[src/rtl/regfile_write_arbiter_pkg.sv]
// Core register-file types shared by the writeback path and register_file.
// Defines the write-port control word and the per-requester writeback payload.
package regfile_write_arbiter_pkg;

  localparam int XLEN  = 32;
  localparam int REG_W = 5;

  typedef logic [REG_W-1:0] rv_reg_t;

  typedef struct packed {
    logic            enable;
    rv_reg_t         which_register;
    logic [XLEN-1:0] value;
  } reg_write_control_t;

  typedef struct packed {
    rv_reg_t         rd;
    logic [XLEN-1:0] value;
  } wb_req_t;

  // x0 is hard-wired zero, so it never matches an in-flight write.
  function automatic logic fwd_match(input reg_write_control_t wc, input rv_reg_t rs);
    return wc.enable && (rs != '0) && (wc.which_register == rs);
  endfunction

endpackage

[src/rtl/regfile_write_arbiter_rr_priority_picker.sv]
// Combinational rotate-and-find-first: picks the first set request at or after
// the pointer position, wrapping modulo N. Outputs one-hot grant, index and any.
module rr_priority_picker #(
  parameter  int N  = 2,
  localparam int IW = $clog2(N)
) (
  input  logic [N-1:0]  i_req,
  input  logic [IW-1:0] i_ptr,
  output logic [N-1:0]  o_grant,
  output logic [IW-1:0] o_idx,
  output logic          o_any
);

  function automatic logic [IW-1:0] rot(input logic [IW-1:0] p, input int k);
    int s;
    s = int'(p) + k;
    if (s >= N) s = s - N;
    return IW'(s);
  endfunction

  // Scan from farthest to nearest so the nearest valid request wins last.
  always_comb begin
    o_grant = '0;
    o_idx   = '0;
    o_any   = 1'b0;
    for (int k = N - 1; k >= 0; k--) begin
      if (i_req[rot(i_ptr, k)]) begin
        o_idx = rot(i_ptr, k);
        o_any = 1'b1;
      end
    end
    if (o_any) o_grant[o_idx] = 1'b1;
  end

endmodule

[src/rtl/regfile_write_arbiter.sv]
// Round-robin arbiter sharing the register file's single write port among NUM_REQ
// writeback sources. Optional feature macro WB_ARB_FWD_EN adds operand forwarding.
module regfile_write_arbiter
  import regfile_write_arbiter_pkg::*;
#(
  parameter  int NUM_REQ = 2,
  localparam int IDX_W   = $clog2(NUM_REQ)
) (
  input  logic                             clock,
  input  logic                             reset,
  input  logic [NUM_REQ-1:0]               req_valid,
  output logic [NUM_REQ-1:0]               req_ready,
  input  rv_reg_t [NUM_REQ-1:0]            req_rd,
  input  logic [NUM_REQ-1:0][XLEN-1:0]     req_value,
  input  logic                             wr_stall,
  output reg_write_control_t               write_control,
  output logic [IDX_W-1:0]                 grant_idx
`ifdef WB_ARB_FWD_EN
  ,
  input  rv_reg_t                          fwd_rs1,
  input  rv_reg_t                          fwd_rs2,
  output logic [XLEN-1:0]                  fwd_rs1_val,
  output logic [XLEN-1:0]                  fwd_rs2_val,
  output logic                             fwd_rs1_hit,
  output logic                             fwd_rs2_hit
`endif
);

  logic [NUM_REQ-1:0] w_mask_p0;
  logic [NUM_REQ-1:0] w_grant_p0;
  logic [IDX_W-1:0]   w_idx_p0;
  logic               vld_p0;
  wb_req_t            w_req_p0 [NUM_REQ];
  wb_req_t            w_sel_p0;

  logic [IDX_W-1:0]   r_ptr;
  reg_write_control_t r_wc_p1;
  logic [IDX_W-1:0]   r_gidx_p1;

  function automatic logic [IDX_W-1:0] ptr_after(input logic [IDX_W-1:0] i);
    if (int'(i) == NUM_REQ - 1) return '0;
    return i + 1'b1;
  endfunction

  // Stage p0: arbitration over the live requests.
  assign w_mask_p0 = (wr_stall || reset) ? '0 : req_valid;

  rr_priority_picker #(.N(NUM_REQ)) u_picker (
    .i_req   (w_mask_p0),
    .i_ptr   (r_ptr),
    .o_grant (w_grant_p0),
    .o_idx   (w_idx_p0),
    .o_any   (vld_p0)
  );

  always_comb begin
    for (int i = 0; i < NUM_REQ; i++) begin
      w_req_p0[i].rd    = req_rd[i];
      w_req_p0[i].value = req_value[i];
    end
    w_sel_p0 = w_req_p0[w_idx_p0];
  end

  assign req_ready = w_grant_p0;

  // Stage p1: registered write port; x0 writes are accepted but never enabled.
  always_ff @(posedge clock) begin
    if (reset) begin
      r_ptr     <= '0;
      r_gidx_p1 <= '0;
      r_wc_p1   <= '0;
    end else begin
      if (vld_p0) begin
        r_ptr     <= ptr_after(w_idx_p0);
        r_gidx_p1 <= w_idx_p0;
      end
      if (vld_p0 && (w_sel_p0.rd != '0)) begin
        r_wc_p1.enable         <= 1'b1;
        r_wc_p1.which_register <= w_sel_p0.rd;
        r_wc_p1.value          <= w_sel_p0.value;
      end else begin
        r_wc_p1 <= '0;
      end
    end
  end

  assign write_control = r_wc_p1;
  assign grant_idx     = r_gidx_p1;

`ifdef WB_ARB_FWD_EN
  always_comb begin
    fwd_rs1_hit = fwd_match(r_wc_p1, fwd_rs1);
    fwd_rs2_hit = fwd_match(r_wc_p1, fwd_rs2);
    fwd_rs1_val = fwd_rs1_hit ? r_wc_p1.value : '0;
    fwd_rs2_val = fwd_rs2_hit ? r_wc_p1.value : '0;
  end
`endif

endmodule

[config.mk]
export PLATFORM = ihp-sg13g2
export DESIGN_NAME = regfile_write_arbiter
export DESIGN_NICKNAME = d
export VERILOG_FILES = /design/src/rtl/regfile_write_arbiter_pkg.sv /design/src/rtl/regfile_write_arbiter_rr_priority_picker.sv /design/src/rtl/regfile_write_arbiter.sv
export SDC_FILE = /design/constraint.sdc
export NUM_CORES = 1
export LEC_CHECK = 0
export BUFFER_PORTS_ARGS = -buffer_cell sg13g2_buf_2
export CAP_MARGIN = 20
export CELL_PAD_IN_SITES_DETAIL_PLACEMENT = 2
export CELL_PAD_IN_SITES_GLOBAL_PLACEMENT = 2
export CORE_ASPECT_RATIO = 0.6
export CORE_UTILIZATION = 29
export CTS_BUF_LIST = sg13g2_buf_4 sg13g2_buf_8 sg13g2_buf_16
export CTS_CLUSTER_DIAMETER = 60
export DETAILED_ROUTE_END_ITERATION = 10
export HOLD_SLACK_MARGIN = 0.03
export PLACE_DENSITY_LB_ADDON = 0.2
export SETUP_SLACK_MARGIN = 0.15
export SLEW_MARGIN = 20
export SYNTH_ARGS = -nofsm -noshare
export SYNTH_HDL_FRONTEND = slang
export SYNTH_SLANG_ARGS = --single-unit
[constraint.sdc]
create_clock -name clock -period 1.7 [get_ports clock]
set_input_delay 0.085 -clock clock [delete_from_list [all_inputs] [get_ports clock]]
set_output_delay 0.085 -clock clock [all_outputs]
set_load 0.01 [all_outputs]
* Word-level counts from Yosys, hierarchy flattened *
Cells that the tools add are included.

storage, ports and cells
  bits in registers = 40
  word-level logic and storage cells = 46
  bits of input ports = 79
  output and inout port bits = 41

cells by class
  reduce and logical (&&, ||, !) cells = 5
  add/sub/neg operators = 4
  bitwise operators = 2
  order comparisons = 7
  multiplexer cells = 23

operators with widths
  kind                   number
  $mux W37               3
  $mux W38               1
  $mux W1                16
  $lt A1 B2 Y1 const B   3
  $reduce_bool A5 Y1     1
  $ge A2 B2 Y1 const B   2
  $mux W2                2
  $add A1 B1 Y2 const B  1
  $ge A1 B2 Y1 const B   1
  $logic_and A1 B1 Y1    2
  $not A1 Y2             1
  $reduce_or A2 Y1       1
  $sub A1 B1 Y1 const B  2
  $add A1 B1 Y1 const B  1
  $demux W1 S1           1
  $ge A1 B1 Y1 const B   1
  $logic_or A1 B1 Y1     1
  $not A1 Y1             1

* Longest topological paths before layout *
Gate-level depths: netlist of run 1.

  word-level depth = 15
  depth in mapped cells = 7
  depth with buffers taken out = 4

* Cells and area by module *
Synthesis of run 1 repeated with hierarchy kept, for this count alone.

unflattened totals
  cell total of the unflattened synthesis = 197
  area total of the unflattened synthesis = 3561.7 um^2

by module, submodules not included
  module                 cells an instance  times used  seq. area each (um^2)  area an instance (um^2)
  regfile_write_arbiter  191                1           1959.6                 3512.7
  rr_priority_picker     6                  1           0.0                    49.0

* Least setup slack after synthesis of run 1 *
OpenSTA, ideal clock, no wires.

  path kind = reg2reg
  from = reg r_ptr
  to = reg r_wc_p1 (netlist bit write_control[22])
  clock period less this slack = 0.851 ns
  arrival time = 0.730 ns
  path buffers = 3
  required time = 1.579 ns
  slack = 0.849 ns
  library setup time = 0.121 ns
  cell stages (with the launch flop) = 8
  path through = dfrbpq_1 > nor2b_2 > nor3_2 > buf_4 > nand2b_2 > buf_8 > buf_16 > o21ai_1

between the ends
  cells in the longest elaborated chain, start to end = 15
  elaborated cells on any way between the ends = 23
  classes of those cells = add/sub: 3; order compare: 2; mux: 13; bitwise: 2; reduce/logical: 3

ends and longest elaborated chain
  what                                           line                                            RTL
  start, declared                                regfile_write_arbiter.sv:36                     logic [IDX_W-1:0] r_ptr;
  start signal, assigned                         regfile_write_arbiter.sv:74                     r_ptr <= ptr_after(w_idx_p0);
  $add A1 B1 Y2                                  regfile_write_arbiter_rr_priority_picker.sv:16  s = int'(p) + k;
  $ge A2 B2 Y1 or $sub A1 B1 Y1 (tied branches)  regfile_write_arbiter_rr_priority_picker.sv:17  if (s >= N) s = s - N;
  $mux W1                                        regfile_write_arbiter_rr_priority_picker.sv:17
  $mux W1 (implied by the code) (2 in a row)     regfile_write_arbiter_rr_priority_picker.sv:27  if (i_req[rot(i_ptr, k)]) begin
  $mux W1 (2 in a row)                           regfile_write_arbiter_rr_priority_picker.sv:27
  $not A1 Y2 (implied by the code)               regfile_write_arbiter.sv:61                     w_sel_p0 = w_req_p0[w_idx_p0];
  $mux W37 (implied by the code) (3 in a row)    regfile_write_arbiter.sv:61
  $reduce_bool A5 Y1                             regfile_write_arbiter.sv:77                     if (vld_p0 && (w_sel_p0.rd != '0)) begin
  $logic_and A1 B1 Y1                            regfile_write_arbiter.sv:77
  $not A1 Y1 (no line)                           -
  $reduce_or A2 Y1 (no line)                     -
  end, declared                                  regfile_write_arbiter.sv:37                     reg_write_control_t r_wc_p1;

Several ways; a longest one is shown, not always the timed one. The select of a mux whose other input is x is not followed.
A chain may end at the register's enable or synchronous reset.

* Worst setup path after layout of run 1 *
  from = reg r_ptr
  to = reg r_wc_p1 (netlist bit write_control[4])

Same word-level chain as after synthesis.

==> results of run 1 <==
critical path, delay by kind of cell, from the launching register on:
family | cells | cell delay [ps]
buf+inv | 2 | 400
simple gates | 3 | 290
flops | 1 | 220
compound gates | 1 | 50
through the flow:
stage          instances  worst slack [ps]  cell area (um^2)  utilization  hold slack [ps]
3_3_place_gp         353               593              4660        0.420              245
4_1_cts              362               573              4870        0.439             63.3
2_1_floorplan        231               849              3700            -              141
5_1_grt              362               468              4870        0.439             65.1
6_report             362               606              4870        0.439             71.1
3_5_place_dp         353               555              4660        0.420              251
flip-flops by register name (all words and copies together) (netlist names):
signal,count
grant_idx,1
r_ptr,1
write_control,38
logic make-up after synthesis:
kind of cell	count (synthesis)	share of synthesized area
other	1	0.00213
flip-flops	40	0.574
buffers and inverters	17	0.0797
AND/OR/NAND/NOR	93	0.233
AO/OA/AOI/OAI	41	0.111
final cells by class:
type,instances,area [um^2]
Timing Repair Buffer,139,1240
Clock buffer,9,212
Fill cell,776,6220
Tie cell,40,290
Multi-Input combinational cell,134,1170
Sequential cell,40,1960
worst min path at each step:
stage,start,to,slack (ps),cells after the start
3_5_place_dp,reset,grant_idx$_SDFFE_PP0P_,250,2
4_1_cts,reset,grant_idx$_SDFFE_PP0P_,60,2
2_1_floorplan,reset,grant_idx$_SDFFE_PP0P_,140,1
6_report,reset,grant_idx$_SDFFE_PP0P_,70,2
5_1_grt,reset,grant_idx$_SDFFE_PP0P_,70,2
3_3_place_gp,reset,r_ptr$_SDFFE_PP0P_,250,2
power groups by stage:
stage          clock [mW]  sequential (mW)  combinational (mW)
6_report            0.638             1.34               0.195
5_1_grt             0.696             1.34               0.218
4_1_cts             0.658             1.34               0.198
3_5_place_dp            0             1.35               0.197
3_3_place_gp            0             1.35               0.193
2_1_floorplan           0             1.36              0.0775
per-layer routing:
metal / up-vias / share of wire / global-route usage
Metal4: 0 / 0.0079 / 0
Metal3: 18 / 0.48 / 0.115
Metal5: - / 0 / 0
Metal1: 983 / - / -
Metal2: 759 / 0.51 / 0.154
cells in the mapped netlist:
master	instances
a21oi_1	8
a21oi_2	1
buf_1	6
buf_16	3
buf_2	6
buf_4	1
buf_8	1
dfrbpq_1	40
nand2_1	38
nand2b_1	10
nand2b_2	2
nand3_1	32
nor2_1	5
nor2_2	1
nor2b_2	2
nor3_2	1
nor4_1	2
o21ai_1	32
tiehi	1
==> results.py, run 1 <==
metrics = {
    "die": {
        "die_w_um": 175,
        "die_area_mm2": 0.0208,
        "initial_core_util": 0.308,
        "fp-row-count": 21,
        "design.portCount": 120,
        "core_area_mm2": 0.0111,
        "dieHeight_um": 119,
        "taps": 0,
    },
    "power": {
        "powerDensity_mw_per_mm2": 446,
        "p_total_mw": 2.17,
        "p_switching_uw": 357,
        "pwr-share-seq": 0.617,
        "combPwrFrac": 0.090,
        "max-vdd-ir-drop_mv": 4.16,
        "power_frac_clock": 0.294,
        "power_switching_share": 0.164,
        "p_leak_nw": 401,
        "internal-power_mw": 1.82,
    },
    "drt": {
        "drc_errors": 0,
        "first_pass_iters": 4,
        "via_count": 1760,
        "via_per_inst": 4.86,
        "wl_mm": 10.0,
        "wl_per_cell_um": 27.7,
        "drt_iter0_drc": 58,
        "antenna_left": 0,
        "wl_metal3_mm": 4.83,
        "wl_metal2_mm": 5.11,
        "wl_metal4_um": 79,
    },
    "clocking": {
        "cts_resized": 0,
        "cts_buffer_depth": 2,
        "cts_buffers": 9,
        "postCtsHoldBufs": 0,
        "cts_tree": "built",
        "root_buffer": "buf_8",
        "clock_sinks": 40,
        "htree_levels": 3,
        "cts_setup_buffers": 0,
        "clk_latency_ps": 170,
        "path_clk_slew_ps": 30,
    },
    "final_layout": {
        "final_common_cell": "buf_2",
        "n_antenna_cell": 0,
        "drive_gt1_frac": 0.381,
        "nets": 443,
        "area_delta_synth_final_pct": 42.7,
        "mostFrequentLayoutCells": "buf_2, dfrbpq_1, tiehi",
    },
    "yosys": {
        "synth_area_leaders": "dfrbpq_1, nand3_1, o21ai_1",
        "ys_seq_elements": 40,
        "seq_area_frac_synth": 0.574,
        "yosysWarnings": 1,
        "ys_types": 19,
        "avgSynthCellArea_um2": 17.8,
        "synth_top_area_cell": "dfrbpq_1",
        "syn_area_mm2": 0.00341,
        "syn_inst": 192,
        "synth_top_area_frac": 0.574,
    },
    "timing": {
        "fin_skew_ps": 3.31,
        "drv_slew": 0,
        "slew-limit-headroom": 0.900,
        "hold_viol_final": 0,
        "setup-violations-final": 0,
        "setup_tns_ps": 0,
        "fanout_violations": 0,
        "worst_slew_pin_slew_ps": 251,
        "period_needed_ps": 1090,
        "fin_crit_sh": 0.644,
        "fmax_mhz": 914,
        "rsz0062_at_grt": "no",
    },
    "global_route": {
        "grt_pass1_vias": 2089,
        "grt_antenna_before_repair": 0,
        "grt_pass1_wl_mm": 14.9,
        "overflow": 0,
        "grt_usage": 0.0662,
        "grt_max_degree": 9,
    },
    "worst_setup_path": {
        "crit_chain": "nor2b_2 > nor3_2 > buf_1 > buf_1 > nand3_1 > o21ai_1",
        "end_kind": "register",
        "r2r-end": "write_control[4]$_SDFF_PP0_",
        "arrival_ps": 1130,
        "worst_r2r_path_depth": 6,
        "required_ps": 1740,
        "critPathMaxFanout": 8,
        "reg2reg_from": "r_ptr$_SDFFE_PP0P_",
        "cp_slowest_cell": "dfrbpq_1",
        "crit_type": "register to register",
        "worstSetupStartpoint": "r_ptr$_SDFFE_PP0P_",
        "endpoint": "write_control[4]$_SDFF_PP0_",
        "slowest_delay_ps": 220,
        "cpMostUsedCell": "buf_1",
        "cp-start-kind": "register",
        "reg2reg_slack_ps": 610,
    },
    "min_path": {
        "hold_class": "input port to register",
    },
    "placed_design": {
        "place_congestion": 0.529,
        "portBuffers": 119,
        "hpwl_mm": 8.40,
    },
    "outcome": {
        "status": "complete, no violations",
    },
    "flow_run": {
        "cap_viol_max_count": 0,
    },
}
No activity file was read; power rests on OpenSTA's default activity.
==> inputs of run 2 (changes only) <==
--- a/config.mk
+++ b/config.mk
@@ -10,7 +10,7 @@
 export CELL_PAD_IN_SITES_DETAIL_PLACEMENT = 2
 export CELL_PAD_IN_SITES_GLOBAL_PLACEMENT = 2
 export CORE_ASPECT_RATIO = 0.6
-export CORE_UTILIZATION = 29
+export CORE_UTILIZATION = 24
 export CTS_BUF_LIST = sg13g2_buf_4 sg13g2_buf_8 sg13g2_buf_16
 export CTS_CLUSTER_DIAMETER = 60
 export DETAILED_ROUTE_END_ITERATION = 10
==> constraint.sdc (replaced) <==
create_clock -name clock -period 0.9 [get_ports clock]
set_input_delay 0.045 -clock clock [delete_from_list [all_inputs] [get_ports clock]]
set_output_delay 0.045 -clock clock [all_outputs]
set_load 0.01 [all_outputs]
==> results.py, run 2 (synthesized netlist as in run 1, its figures left out) <==
metrics = {
    "worst_setup_path": {
        "end_kind": "register",
        "cp-start-kind": "register",
        "arrival_ps": 910,
        "required_ps": 930,
        "crit_type": "register to register",
        "critPathMaxFanout": 8,
    },
    "drt": {
        "wl_per_cell_um": 27.3,
        "drc_errors": 0,
        "via_count": 1843,
        "drt_iter0_drc": 48,
        "via_per_inst": 4.71,
        "wl_mm": 10.7,
        "antenna_left": 0,
        "first_pass_iters": 3,
    },
    "global_route": {
        "overflow": 0,
        "grt_most_used_layer": "Metal2",
        "grt_usage": 0.0601,
        "grt_pass1_wl_mm": 15.7,
        "grt_max_degree": 9,
        "metal2_usage": 0.136,
        "metal3_usage": 0.107,
        "grt_use_metal4": 0,
        "grt_pass1_vias": 2150,
        "grt_antenna_before_repair": 0,
    },
    "clocking": {
        "clk_latency_ps": 170,
        "clock_sinks": 40,
        "path_clk_slew_ps": 30,
        "root_buffer": "buf_8",
        "cts_buffers": 9,
        "htree_levels": 3,
        "cts_buffer_depth": 2,
        "cts_tree": "built",
    },
    "power": {
        "combPwrFrac": 0.111,
        "internal-power_mw": 3.54,
        "p_switching_uw": 732,
        "max-vdd-ir-drop_mv": 30.2,
        "pwr-share-seq": 0.593,
        "powerDensity_mw_per_mm2": 763,
        "power_frac_clock": 0.296,
        "p_leak_nw": 550,
        "power_switching_share": 0.172,
    },
    "final_layout": {
        "mostFrequentLayoutCells": "buf_2, tiehi, dfrbpq_1",
        "largest_reg_flops": 38,
        "drive_gt1_frac": 0.445,
        "area_delta_synth_final_pct": 64.0,
        "nets": 465,
        "final_common_cell": "buf_2",
        "n_antenna_cell": 0,
    },
    "die": {
        "fp-row-count": 24,
        "dieHeight_um": 127,
        "core_area_mm2": 0.0139,
        "die_area_mm2": 0.0241,
        "initial_core_util": 0.245,
        "die_w_um": 189,
        "design.portCount": 120,
        "taps": 0,
    },
    "min_path": {
        "hold_class": "input port to register",
    },
    "timing": {
        "slew-limit-headroom": 0.927,
        "hold_viol_final": 0,
        "fanout_violations": 0,
        "fmax_mhz": 1140,
        "fin_crit_sh": 0.971,
        "setup-violations-final": 0,
        "period_needed_ps": 874,
        "fin_skew_ps": 1.74,
        "rsz0062_at_grt": "yes",
        "setup_tns_ps": 0,
        "drv_slew": 0,
        "hold_ws_ps": 44.6,
        "worst_slew_pin_slew_ps": 182,
    },
    "placed_design": {
        "portBuffers": 119,
        "place_congestion": 0.533,
        "hpwl_mm": 8.77,
    },
    "outcome": {
        "status": "complete, no violations",
    },
    "flow_run": {
        "cap_viol_max_count": 0,
    },
}
==> run 2: changes by cell type in the layout (fill, tap and decap cells not counted), moves of 3 or more <==
cell	change
a21oi_1	-4
buf_8	+6
buf_16	+8
buf_2	+5
buf_4	+5
dlygate4sd3_1	+3
a21oi_2	+4
inv_1	+7
nand2_2	+5
buf_1	-5
nand2_1	-5
==> run 2: timing repair <==
item / 4_1_cts / 5_1_grt
endpoints found under the hold margin: 4 / 0
gates resized for setup: 16 / 24
setup buffers: 4 / 3
endpoints found under the setup margin: 40 / 40
hold buffers: 3 / 0
pin swaps: 13 / 25
==> run 2: per-layer routing <==
metal | vias up | wire length [um]
Metal4 | 0 | 4
Metal5 | - | 0
Metal2 | 808 | 5420
Metal3 | 2 | 5270
Metal1 | 1033 | -
==> run 2: path summary, 6_finish.rpt <==
kind / from / to / slack, ps / depth (start not counted)
worst max-delay path: r_ptr$_SDFFE_PP0P_ / write_control[10]$_SDFF_PP0_ / 30 / 7
worst min-delay path: req_value[48] / write_control[16]$_SDFF_PP0_ / 40 / 3
worst max register to register: r_ptr$_SDFFE_PP0P_ / write_control[10]$_SDFF_PP0_ / 30 / 7
worst min register to register: grant_idx$_SDFFE_PP0P_ / grant_idx$_SDFFE_PP0P_ / 330 / 2
==> run 2: final cells by class <==
cell class                      instances  area (um^2)
Fill cell                             963         8340
Sequential cell                        40         1960
Timing Repair Buffer                  161         1870
Multi-Input combinational cell        134         1220
Tie cell                               40          290
Clock buffer                            9          212
Clock inverter                          7         38.1
==> run 2: power groups by stage <==
stage	Sequential, mW	Clock (mW)	Combinational (mW)
2_1_floorplan	2.57	0	0.148
3_3_place_gp	2.55	0	0.401
5_1_grt	2.54	1.40	0.519
6_report	2.53	1.26	0.473
4_1_cts	2.53	1.31	0.442
3_5_place_dp	2.55	0	0.405
==> run 2: through the flow <==
step	utilization	instances	instance area, um^2	worst slack, ps	total power, mW
final	0.402	391	5600	26.2	4.27
after floorplan	-	231	3700	63.8	2.72
after CTS	0.384	388	5350	9.88	4.29
after detailed placement	0.348	365	4860	-72.0	2.96
after global routing	0.402	391	5600	-51.3	4.46
after global placement	0.348	365	4860	-16.2	2.95
==> run 2: critical path, stage by stage, from the launching register on <==
cell and delay, ps:
dfrbpq_2 190, nor2b_2 40, nor3_2 100, buf_2 110, buf_8 90, buf_16 80, nand3_1 70, o21ai_1 60
==> inputs of run 3 (changes only) <==
--- a/config.mk
+++ b/config.mk
@@ -16,6 +16,7 @@
 export DETAILED_ROUTE_END_ITERATION = 10
 export HOLD_SLACK_MARGIN = 0.03
 export PLACE_DENSITY_LB_ADDON = 0.2
+export REMOVE_ABC_BUFFERS = 1
 export SETUP_SLACK_MARGIN = 0.15
 export SLEW_MARGIN = 20
 export SYNTH_ARGS = -nofsm -noshare
==> constraint.sdc (replaced) <==
create_clock -name clock -period 0.9 [get_ports clock]
set_input_delay 0.09 -clock clock [delete_from_list [all_inputs] [get_ports clock]]
set_output_delay 0.09 -clock clock [all_outputs]
set_load 0.01 [all_outputs]
==> results.py, run 3 (synthesized netlist as in run 1, its figures left out) <==
metrics = {
    "timing": {
        "fin_ws_ps": -22.5,
        "rsz0062_at_grt": "yes",
        "hold_viol_final": 0,
        "fanout_violations": 0,
        "drv_slew": 0,
        "worst_slew_pin_slew_ps": 135,
        "setup-violations-final": 16,
        "fmax_mhz": 1080,
        "period_needed_ps": 922,
        "fin_crit_sh": 1.02,
        "hold_ws_ps": 84.0,
        "slew-limit-headroom": 0.946,
        "fin_skew_ps": 3.22,
    },
    "final_layout": {
        "final_area_mm2": 0.00564,
        "n_antenna_cell": 0,
        "drive_gt1_frac": 0.456,
        "final_common_cell": "buf_2",
        "nets": 471,
        "area_delta_synth_final_pct": 65.4,
        "mostFrequentLayoutCells": "buf_2, tiehi, dfrbpq_1",
        "largest_reg_flops": 38,
    },
    "drt": {
        "wl_mm": 11.1,
        "via_count": 1882,
        "first_pass_iters": 4,
        "wl_per_cell_um": 28.5,
        "via_per_inst": 4.83,
        "drt_iter0_drc": 98,
        "drc_errors": 0,
        "antenna_left": 0,
    },
    "die": {
        "fp-row-count": 24,
        "taps": 0,
        "die_w_um": 189,
        "core_area_mm2": 0.0139,
        "initial_core_util": 0.245,
        "design.portCount": 120,
        "dieHeight_um": 127,
        "die_area_mm2": 0.0241,
    },
    "flow_run": {
        "cap_viol_max_count": 0,
    },
    "clocking": {
        "cts_buffers": 9,
        "root_buffer": "buf_8",
        "cts_tree": "built",
        "clock_sinks": 40,
        "path_clk_slew_ps": 30,
        "cts_buffer_depth": 2,
        "clk_latency_ps": 170,
        "htree_levels": 3,
        "postCtsHoldBufs": 0,
    },
    "worst_setup_path": {
        "critPathMaxFanout": 8,
        "required_ps": 940,
        "end_kind": "register",
        "crit_type": "register to register",
        "worst_r2r_path_depth": 7,
        "arrival_ps": 960,
        "cp-start-kind": "register",
    },
    "global_route": {
        "grt_max_degree": 9,
        "grt_antenna_before_repair": 0,
        "grt_pass1_wl_mm": 16.3,
        "overflow": 0,
        "grt_pass1_vias": 2235,
        "grt_usage": 0.0627,
    },
    "placed_design": {
        "post-place-ws_ps": -97.3,
        "dpl_cell_area_mm2": 0.00503,
        "place_congestion": 0.536,
        "portBuffers": 119,
        "hpwl_mm": 9.02,
    },
    "outcome": {
        "status": "finished with violations",
        "failed_checks": "setup timing",
    },
    "power": {
        "max-vdd-ir-drop_mv": 5.20,
        "powerDensity_mw_per_mm2": 751,
        "p_total_mw": 4.24,
        "p_leak_nw": 551,
    },
    "min_path": {
        "hold_class": "input port to register",
        "min_delay_path_depth": 3,
    },
}
[run 3: cell count changes in the layout (fill, tap and decap cells not counted), sizes merged]
cell | before | now
buf | 167 | 176
inv | 7 | 0
dlygate4sd3 | 3 | 0
[run 3: area by class of cell]
class	instances	area, um^2
sequential	40	1960
clock buffer	9	212
fill	961	8290
timing repair buffer	167	1970
tie	40	290
multi-input combinational	134	1210
[run 3: final timing paths]
kind | from | end | slack [ps]
min reg2reg | grant_idx$_SDFFE_PP0P_ | grant_idx$_SDFFE_PP0P_ | 320
min | req_value[53] | write_control[21]$_SDFF_PP0_ | 80
max | r_ptr$_SDFFE_PP0P_ | write_control[30]$_SDFF_PP0_ | -20
max reg2reg | r_ptr$_SDFFE_PP0P_ | write_control[30]$_SDFF_PP0_ | -20
[run 3: repair_timing]
| action | in CTS | in global routing |
|---|---|---|
| endpoints found under the setup margin | 40 | 41 |
| setup buffers | 14 | 2 |
| gates resized for setup | 20 | 13 |
| gates cloned | 0 | 0 |
| pin swaps | 47 | 7 |
[run 3: worst max-delay path, cell delays in order, from the launching register on]
cell and delay, ps:
dfrbpq_2 180, nor2b_2 70, nor3_2 40, buf_2 80, nand2b_2 130, buf_8 110
buf_16 80, o21ai_1 90
[run 3: metrics by stage]
step	setup TNS, ps	util	instances
2_1_floorplan	-25120	-	214
3_3_place_gp	-138	0.361	365
3_5_place_dp	-1800	0.361	365
4_1_cts	-129	0.396	388
5_1_grt	-2930	0.405	390
6_report	-157	0.405	390
[run 3: routing by layer]
layer / global-route usage / wire length, um / vias to the layer above
Metal1: - / - / 1042
Metal4: 0.000969 / 41 / 0
Metal3: 0.112 / 5590 / 6
Metal2: 0.141 / 5480 / 834
Metal5: 0 / 0 / -
[run 3: where the power goes]
part / internal, mW / total, mW / switching (mW)
sequential: 2.52 / 2.53 / 0.0148
clock: 0.733 / 1.21 / 0.475
combinational: 0.278 / 0.497 / 0.218
total: 3.53 / 4.24 / 0.708
